**src/rtl/ball_motion.sv**
```systemverilog
// ball_motion: Pong ball physics, advancing the ball one step per motion tick.
// Ports:
//   CLOCK_50      system clock
//   rst           synchronous, active-high reset
//   serve         one-cycle launch pulse, honoured only while parked
//   paddle_left   paddle left x, inclusive
//   paddle_right  paddle right x, inclusive
//   paddle_top    paddle top y
//   ball_x/ball_y ball centre, fed straight to the renderer's circle test
//   moving        high from launch until the ball is recentred after a miss
//   hit/miss      one-cycle event pulses
//   score         paddle hit count, saturating at 255
module ball_motion #(
    parameter int WIDTH    = 640,
    parameter int HEIGHT   = 480,
    parameter int RADIUS   = 10,
    parameter int STEP     = 2,
    parameter int TICK_DIV = 1000000
) (
    input  logic       CLOCK_50,
    input  logic       rst,
    input  logic       serve,
    input  logic [9:0] paddle_left,
    input  logic [9:0] paddle_right,
    input  logic [8:0] paddle_top,
    output logic [9:0] ball_x,
    output logic [8:0] ball_y,
    output logic       moving,
    output logic       hit,
    output logic       miss,
    output logic [7:0] score
);
    localparam int CW = TICK_DIV > 1 ? $clog2(TICK_DIV) : 1;
    localparam logic signed [10:0] S    = 11'(STEP);
    localparam logic signed [10:0] R    = 11'(RADIUS);
    localparam logic signed [10:0] XMAX = 11'(WIDTH - 1 - RADIUS);
    localparam logic signed [10:0] YMAX = 11'(HEIGHT - 1 - RADIUS);
    localparam logic [9:0] X0 = 10'(WIDTH / 2);
    localparam logic [8:0] Y0 = 9'(HEIGHT / 2);

    typedef enum logic [1:0] {IDLE, MOVE, MISS} state_t;

    state_t          state, state_n;
    logic [CW-1:0]   cnt, cnt_n;
    logic [9:0]      ball_x_n;
    logic [8:0]      ball_y_n;
    logic [7:0]      score_n;
    logic            dx_neg, dx_neg_n, dy_neg, dy_neg_n, hit_n, miss_n;
    logic            tick, on_paddle;
    logic signed [10:0] nx, ny, by, pt;

    // Directions are kept as sign bits; the magnitude is always STEP.
    always_comb begin
        tick      = state == MOVE && cnt == CW'(TICK_DIV - 1);
        nx        = $signed({1'b0, ball_x}) + (dx_neg ? -S : S);
        ny        = $signed({2'b0, ball_y}) + (dy_neg ? -S : S);
        by        = $signed({2'b0, ball_y});
        pt        = $signed({2'b0, paddle_top});
        // Paddle contact only when descending and crossing the paddle line on this step.
        on_paddle = !dy_neg && (by + R < pt) && (ny + R >= pt)
                    && ball_x >= paddle_left && ball_x <= paddle_right;
    end

    always_comb begin
        state_n  = state;
        cnt_n    = cnt;
        ball_x_n = ball_x;
        ball_y_n = ball_y;
        dx_neg_n = dx_neg;
        dy_neg_n = dy_neg;
        score_n  = score;
        hit_n    = 1'b0;
        miss_n   = 1'b0;
        case (state)
            IDLE: begin
                if (serve) begin
                    state_n = MOVE;
                    cnt_n   = '0;
                end
            end
            MOVE: begin
                cnt_n = tick ? '0 : cnt + 1'b1;
                if (tick) begin
                    if (!(ny > YMAX) || ny < R || on_paddle) begin
                        ball_x_n = nx < R ? R[9:0] : nx > XMAX ? XMAX[9:0] : nx[9:0];
                        dx_neg_n = nx < R ? 1'b0 : nx > XMAX ? 1'b1 : dx_neg;
                    end
                    if (ny < R) begin
                        ball_y_n = R[8:0];
                        dy_neg_n = 1'b0;
                    end else if (on_paddle) begin
                        ball_y_n = paddle_top - 9'(RADIUS);
                        dy_neg_n = 1'b1;
                        hit_n    = 1'b1;
                        score_n  = score + 8'(score != 8'hFF);
                    end else if (ny > YMAX) begin
                        // Position is frozen for the single MISS cycle.
                        state_n = MISS;
                        miss_n  = 1'b1;
                    end else begin
                        ball_y_n = ny[8:0];
                    end
                end
            end
            MISS: begin
                state_n  = IDLE;
                ball_x_n = X0;
                ball_y_n = Y0;
                dy_neg_n = 1'b0;
            end
            default: state_n = IDLE;
        endcase
    end

    always_ff @(posedge CLOCK_50) begin
        if (rst) begin
            state  <= IDLE;
            cnt    <= '0;
            ball_x <= X0;
            ball_y <= Y0;
            dx_neg <= 1'b0;
            dy_neg <= 1'b0;
            score  <= '0;
            hit    <= 1'b0;
            miss   <= 1'b0;
            moving <= 1'b0;
        end else begin
            state  <= state_n;
            cnt    <= cnt_n;
            ball_x <= ball_x_n;
            ball_y <= ball_y_n;
            dx_neg <= dx_neg_n;
            dy_neg <= dy_neg_n;
            score  <= score_n;
            hit    <= hit_n;
            miss   <= miss_n;
            // moving drops together with the recentre that ends MISS.
            moving <= state_n != IDLE;
        end
    end
endmodule

```
**config.mk**
```make
export PLATFORM = asap7
export DESIGN_NAME = ball_motion
export DESIGN_NICKNAME = d
export VERILOG_FILES = /design/src/rtl/ball_motion.sv
export SDC_FILE = /design/constraint.sdc
export NUM_CORES = 1
export LEC_CHECK = 0
export ABC_AREA = 1
export BUFFER_PORTS_ARGS = -buffer_cell BUFx2_ASAP7_75t_R
export CAP_MARGIN = 30
export CELL_PAD_IN_SITES_DETAIL_PLACEMENT = 1
export CELL_PAD_IN_SITES_GLOBAL_PLACEMENT = 2
export CORE_ASPECT_RATIO = 1.4
export CORE_MARGIN = 0.5
export CORE_UTILIZATION = 41
export CORNER = BC
export DETAILED_ROUTE_END_ITERATION = 6
export PLACE_DENSITY_LB_ADDON = 0.1
export SLEW_MARGIN = 5
export SYNTH_ARGS = -nofsm -noshare
export SYNTH_HDL_FRONTEND = slang
export SYNTH_SLANG_ARGS = --single-unit
```
**constraint.sdc**
```tcl
# times in ps, capacitances in fF
create_clock -name CLOCK_50 -period 1230 [get_ports CLOCK_50]
set_input_delay 246 -clock CLOCK_50 [delete_from_list [all_inputs] [get_ports CLOCK_50]]
set_output_delay 246 -clock CLOCK_50 [all_outputs]
set_load 0.5 [all_outputs]
```
==> metrics.cfg, run 1 <==
[sta]
slew_headroom_pct = 46.1
fin_setup_tns_ps = 0
rsz0062_at_grt = no
hold_viol = 0
fin_crit_ps = 558
setup-violations-final = 0
fin_worst_hold_slack_ps = 41.4
worstMarginPinSlew_ps = 172
final-max-slew-violation-count = 0
clock_skew_ps = 3.42
period_share_pct = 45.4
max_freq_ghz = 1.79

[route]
ant_nets = 0
drtIter0Drc = 83
wl_um = 1690
routed_via_density = 6.60
route.detailed.drc = 0
num_vias = 5568
dr.pass1.iters = 3
wl_per_cell_um = 2.00

[pwr]
power_density_nw_per_um2 = 1400
combPwrFrac_pct = 14.7
netSwitchingPower_uw = 32.7
clkPwrFrac_pct = 29.4
p_leak_nw = 56.6
switching_share_pct = 27.7
power_frac_seq_pct = 55.9
intPower_uw = 85.6
peakVddDrop_uv = 569

[clock_network]
holdBufCountCts = 0
htreeDepth = 2
tritoncts = done
cts-resized-gates = 0
cts-buffers-inserted = 5
cts_max_path_buffers = 2
post-cts-setup-buffers = 0
cts_sinks = 54
clock_latency_ps = 46
cts-root-buf = BUFx4
path_clk_slew_ps = 23

[synth]
synth-compound-area-share_pct = 25.9
yosys.area_share.adder_pct = 1.89
yosysSeqAreaShare_pct = 20.2
ys_ff_latch = 54
syn_avg_cell_area_sq_um = 0.115
ys_types = 41
synthXorXnorAreaFrac_pct = 11.3
synth.most_common_cell = INVx1
async_flop_share_pct = 0
synth_comb_area_leader = simple AND/OR/NAND/NOR gates
synthTopCellsByCount = INVx1 (102), NOR2x1 (83), DFFHQNx1 (54)
synth_area_sq_um = 78.0
synthTopCellsByArea = DFFHQNx1 (20%), NOR2x1 (9.3%), XOR2x2 (8.6%)
yosysWarnings = 1
syn_inst = 680
synth_top_area_share_pct = 20.2
synth.largest_area_cell = DFFHQNx1
synth_nets = 716
ys_dominant_reg_cell = DFFHQNx1
synth-simple-area-share_pct = 31.2

[status]
outcome = finished, final reports clean

[global_routing]
grt_pass1_vias = 5810
grt_pass1_wl_um = 2770
overflow = 0
track_usage_pct = 9.75
grt_max_degree = 21

[floorplanning]
die_w_um = 12.7
fp-row-count = 60
core_area_sq_um = 188
ioPinCount = 62
dieArea_sq_um = 219
initial_utilization_pct = 41.5
dieHeight_um = 17.3

[critical_path]
critPathKind = reg2reg
worst_setup_path_end_kind = flop
arrival_ps = 591
critical_path.max_fanout = 19
critical_path_required_ps = 1263
start_kind = flop

[hold_path]
min_path_type = reg2reg

[layout]
n_antenna_cell = 0
n_fill_cell = 1335
drive_above_1_share_pct = 30.5
area_growth_pct = 8.11
fin_nets = 759

[placed_design]
gp_congestion = 0.546
dp_hpwl_um = 1410
io_buffer_count = 61

[run]
max-cap-violations = 0

[per-stage QoR]
step	power [mW]	cells	cell area (sq um)	setup slack, ps	utilization (%)
6_report	0.118	844	84.4	672	44.9
5_1_grt	0.122	844	84.4	648	44.9
4_1_cts	0.120	844	84.4	669	44.9
3_5_place_dp	0.0865	836	83.6	652	44.5
3_3_place_gp	0.0863	836	83.6	657	44.5
2_1_floorplan	0.0824	680	78.0	746	-
[layout by cell type (no fill, tap or decap)]
cell / Yosys / routed
DFFHQNx1: 54 / 54
OR4x1: 2 / 2
OR2x2: 8 / 8
NOR2x1: 83 / 83
BUFx4: 0 / 5
FAx1: 4 / 4
NAND2x2: 3 / 3
MAJx2: 5 / 5
AOI211x1: 3 / 3
OR3x1: 1 / 1
NOR2x2: 5 / 5
INVx2: 7 / 7
AND5x1: 4 / 4
NAND2x1: 53 / 53
XOR2x1: 2 / 2
OA21x2: 25 / 25
AOI22x1: 4 / 4
AND2x2: 28 / 28
OA211x2: 10 / 10
AO21x1: 20 / 20
OR5x1: 1 / 1
XOR2x2: 42 / 42
XNOR2x2: 11 / 11
AND4x1: 7 / 7
INVx3: 2 / 3
AND3x1: 31 / 31
INVx1: 102 / 102
NOR3x1: 3 / 3
AOI21x1: 49 / 49
OAI21x1: 46 / 46
BUFx2: 17 / 63
OA22x2: 3 / 3
INVx4: 1 / 1
AO21x2: 1 / 1
OAI22x1: 6 / 6
NAND3x2: 1 / 1
NAND3x1: 19 / 19
AO22x1: 4 / 4
AO32x1: 5 / 5
[logic make-up after synthesis]
family,after synthesis
AO/OA/AOI/OAI,176
AND/OR/NAND/NOR,249
XOR/XNOR,55
flip-flops,54
buffers and inverters,137
adder cells (fa/ha/maj),9
[final timing paths]
check	cells past startpoint	to	startpoint	slack (ps)
max	17	ball_x[9]$_SDFFE_PP0P_	dy_neg$_SDFFE_PP0P_	672
max reg2reg	17	ball_x[9]$_SDFFE_PP0P_	dy_neg$_SDFFE_PP0P_	672
min	1	score[1]$_SDFFE_PP0P_	score[1]$_SDFFE_PP0P_	41
min reg2reg	1	score[1]$_SDFFE_PP0P_	score[1]$_SDFFE_PP0P_	41
[metal layers]
layer,wire [um],GRT usage [%]
M6,0,0
M4,56,1.71
M3,985,23.9
M2,612,18.9
M5,36,1.87
M7,0,0
[power groups by stage]
| stage | Clock [mW] | Combinational [mW] | Sequential (mW) |
|---|---|---|---|
| 4_1_cts | 0.0359 | 0.0176 | 0.0662 |
| 3_5_place_dp | 0 | 0.0176 | 0.0689 |
| 5_1_grt | 0.0371 | 0.0183 | 0.0662 |
| 2_1_floorplan | 0 | 0.0135 | 0.0689 |
| 3_3_place_gp | 0 | 0.0174 | 0.0689 |
| 6_report | 0.0348 | 0.0174 | 0.0662 |
[layout make-up]
cell class              count  area, sq um  area share [%]
well taps                 120         3.50            4.15
inverters                 112         5.10            6.05
clock buffers               7        0.656           0.778
clock inverters             1       0.0729          0.0864
repair buffers             61         4.45            5.27
multi-input cells         489         54.8            65.0
flip-flops and latches     54         15.7            18.7
[critical path, cell delays in order (launching register included)]
cell	delay, ps
DFFHQNx1	80
INVx2	33
FAx1	48
INVx1	24
NAND2x2	18
OAI21x1	13
XOR2x2	35
INVx4	10
NAND2x2	18
NOR2x2	19
NAND3x2	17
NAND2x1	14
XOR2x2	28
NAND2x1	9
AOI21x1	44
OAI21x1	75
OR2x2	38
AOI21x1	8
[registers in the layout, indices dropped and copies added (netlist names)]
register	flops
dx_neg	1
miss	1
hit	1
ball_y	9
moving	1
cnt	20
dy_neg	1
ball_x	10
score	8
state	2
No activity file was read; power rests on OpenSTA's default activity.
==> run 2: changes to the inputs <==
--- a/config.mk
+++ b/config.mk
@@ -12,7 +12,7 @@
 export CELL_PAD_IN_SITES_GLOBAL_PLACEMENT = 2
 export CORE_ASPECT_RATIO = 1.4
 export CORE_MARGIN = 0.5
-export CORE_UTILIZATION = 41
+export CORE_UTILIZATION = 35
 export CORNER = BC
 export DETAILED_ROUTE_END_ITERATION = 6
 export PLACE_DENSITY_LB_ADDON = 0.1
==> constraint.sdc (replaced) <==
# times in ps, capacitances in fF
create_clock -name CLOCK_50 -period 470 [get_ports CLOCK_50]
set_input_delay 94 -clock CLOCK_50 [delete_from_list [all_inputs] [get_ports CLOCK_50]]
set_output_delay 94 -clock CLOCK_50 [all_outputs]
set_load 0.5 [all_outputs]
==> run 2 against run 1 <==
Worst setup slack got worse by 630 ps. Clock skew is 0.96 ps higher. Critical path depth is 2 higher. Via count up 0.40%. Global-route usage decreased by 1.0 points. Hold slack gained 0.33 ps. Die area up 16%. Critical endpoint is now ball_y[8]$_SDFFE_PP0P_. Fmax grew 30%. Register-to-register slack lost 630 ps.
==> metrics.cfg, run 2 (same netlist as run 1, synthesis figures left out) <==
[clock_network]
htreeDepth = 2  ; unchanged
cts-root-buf = BUFx4  ; unchanged
cts_sinks = 54  ; unchanged
post-cts-setup-buffers = 0  ; unchanged
clock_latency_ps = 47  ; was 46 ps
cts_max_path_buffers = 2  ; unchanged
path_clk_slew_ps = 25  ; was 23 ps
cts-buffers-inserted = 5  ; unchanged
holdBufCountCts = 0  ; unchanged
cts-resized-gates = 0  ; unchanged
tritoncts = done  ; unchanged

[layout]
area_growth_pct = 10.1  ; was 8.11%
final_common_cell = INVx1  ; unchanged
n_fill_cell = 1457  ; was 1335
final-seq-area_sq_um = 15.7  ; unchanged
n_antenna_cell = 0  ; unchanged
regMostFlops = cnt  ; unchanged
multi_input_area_sq_um = 54.8  ; unchanged
post-route-util_pct = 39.1  ; was 44.9%
top_regs = cnt x20, ball_x x10, ball_y x9  ; unchanged
largest_register_ffs = 20  ; unchanged
fin_nets = 768  ; was 759
final_cell_mix = INVx1 (102), NOR2x1 (83), BUFx2 (61), DFFHQNx1 (54), NAND2x1 (53)  ; was INVx1 (102), NOR2x1 (83), BUFx2 (63), DFFHQNx1 (54), NAND2x1 (53)
drive_above_1_share_pct = 31.4  ; was 30.5%

[hold_path]
min_path_type = reg2reg  ; unchanged
hold_path_depth = 1  ; unchanged

[sta]
slew_headroom_pct = 49.8  ; was 46.1%
setup-violations-final = 0  ; unchanged
final-max-slew-violation-count = 0  ; unchanged
fin_setup_tns_ps = 0  ; unchanged
period_share_pct = 91.3  ; was 45.4%
fin_crit_ps = 429  ; was 558 ps
fin_worst_hold_slack_ps = 41.7  ; was 41.4 ps
max_freq_ghz = 2.33  ; was 1.79 GHz
worstMarginPinSlew_ps = 161  ; was 172 ps
clock_skew_ps = 4.38  ; was 3.42 ps
hold_viol = 0  ; unchanged
rsz0062_at_grt = no  ; unchanged

[pwr]
p_leak_nw = 58.2  ; was 56.6 nW
total_power_uw = 343  ; was 118 uW
peakVddDrop_uv = 1870  ; was 569 uV
power_density_nw_per_um2 = 3990  ; was 1400 nW/um^2

[route]
routed_via_density = 6.48  ; was 6.60
drtIter0Drc = 62  ; was 83
dr_wl_m4_um = 31  ; was 56 um
wl_per_cell_um = 2.02  ; was 2.00 um
num_vias = 5590  ; was 5568
ant_nets = 0  ; unchanged
route.detailed.drc = 0  ; unchanged
dr.pass1.iters = 2  ; was 3
wl_m3_um = 1040  ; was 985 um
wl_um = 1740  ; was 1690 um
m2_length_um = 623  ; was 612 um

[critical_path]
start_kind = flop  ; unchanged
critical_path_required_ps = 504  ; was 1263 ps
worst_setup_path_end_kind = flop  ; unchanged
worst_path_most_repeated_cell = OAI21x1
critPathKind = reg2reg  ; unchanged
r2r_end = ball_y[8]$_SDFFE_PP0P_  ; was ball_x[9]$_SDFFE_PP0P_
path_buf_inv = 4  ; was 3
slowest_delay_ps = 58  ; was 80 ps
cp_cell_sequence = INVx3 -> FAx1 -> INVx1 -> NAND2x2 -> OAI21x1 -> XOR2x2 -> INVx4 -> NAND2x2 -> NOR2x2 -> NAND3x2 -> NAND2x1 -> NOR2x1 -> NOR2x1 -> NAND2x1 -> OAI21x1 -> BUFx3 -> AOI21x1 -> OAI21x1 -> AOI21x1  ; was INVx2 -> FAx1 -> INVx1 -> NAND2x2 -> OAI21x1 -> XOR2x2 -> INVx4 -> NAND2x2 -> NOR2x2 -> NAND3x2 -> NAND2x1 -> XOR2x2 -> NAND2x1 -> AOI21x1 -> OAI21x1 -> OR2x2 -> AOI21x1
crit_slowest_cell = DFFHQNx1  ; unchanged
reg2regPathDepth = 19  ; was 17
crit_start = ball_y[2]$_SDFFE_PP0P_  ; was dy_neg$_SDFFE_PP0P_
r2r-start = ball_y[2]$_SDFFE_PP0P_  ; was dy_neg$_SDFFE_PP0P_
arrival_ps = 464  ; was 591 ps
critical_path.max_fanout = 8  ; was 19
crit_end = ball_y[8]$_SDFFE_PP0P_  ; was ball_x[9]$_SDFFE_PP0P_
rrSetupSlack_ps = 41  ; was 672 ps
worst-path-stages = 19  ; was 17
cp_top_family = simple AND/OR/NAND/NOR gates  ; was compound AO/OA/AOI/OAI gates

[floorplanning]
die_w_um = 13.6  ; was 12.7 um
core_area_sq_um = 220  ; was 188 sq um
fp-row-count = 65  ; was 60
initial_utilization_pct = 35.5  ; was 41.5%
dieHeight_um = 18.7  ; was 17.3 um
ioPinCount = 62  ; unchanged
dieArea_sq_um = 254  ; was 219 sq um

[placed_design]
gp_congestion = 0.542  ; was 0.546
io_buffer_count = 61  ; unchanged
dp_hpwl_um = 1500  ; was 1410 um

[status]
outcome = finished, final reports clean  ; unchanged

[global_routing]
overflow = 0  ; unchanged
track_usage_pct = 8.71  ; was 9.75%
grt_pass1_wl_um = 2820  ; was 2770 um
grt_pass1_vias = 5883  ; was 5810
grt_max_degree = 21  ; unchanged

[run]
max-cap-violations = 0  ; unchanged

==> run 2: per-layer routing <==
metal | vias to the layer above | share of wire (%) | global-route usage (%)
M7 | - | 0 | 0
M6 | 0 | 0 | 0
M5 | 0 | 2.3 | 1.68
M4 | 58 | 1.8 | 0.849
M3 | 113 | 60 | 22.0
M2 | 3116 | 36 | 16.5
M1 | 2303 | - | -
==> run 2: through the flow <==
| step | worst slack [ps] | cell area (sq um) | std cells |
|---|---|---|---|
| 2_1_floorplan | 65.6 | 78.0 | 680 |
| 3_3_place_gp | 45.3 | 84.7 | 855 |
| 3_5_place_dp | 37.1 | 84.7 | 855 |
| 4_1_cts | 38.3 | 85.9 | 863 |
| 5_1_grt | 17.8 | 85.9 | 863 |
| 6_report | 40.7 | 85.9 | 863 |
==> run 2: final cells by class <==
class	instances	area share (%)
well taps	130	4.41
clock buffers	6	1.10
flip-flops and latches	54	18.3
clock inverters	2	0.255
inverters	112	5.94
multi-input cells	489	63.9
repair buffers	70	6.10
==> run 2: worst min path at each step <==
stage | end | slack [ps] | startpoint
detailed placement | score[1]$_SDFFE_PP0P_ | 41 | score[1]$_SDFFE_PP0P_
CTS | score[1]$_SDFFE_PP0P_ | 42 | score[1]$_SDFFE_PP0P_
global placement | score[1]$_SDFFE_PP0P_ | 40 | score[1]$_SDFFE_PP0P_
floorplan | score[1]$_SDFFE_PP0P_ | 39 | score[1]$_SDFFE_PP0P_
global route | score[1]$_SDFFE_PP0P_ | 43 | score[1]$_SDFFE_PP0P_
finish | score[1]$_SDFFE_PP0P_ | 42 | score[1]$_SDFFE_PP0P_
==> run 2: power breakdown <==
group | total [mW] | leakage, nW | internal, mW | switching (mW)
clock | 0.124 | 1.02 | 0.0581 | 0.0654
combinational | 0.0458 | 48.6 | 0.0194 | 0.0263
sequential | 0.173 | 8.64 | 0.173 | 0.000656
total | 0.343 | 58.2 | 0.250 | 0.0924
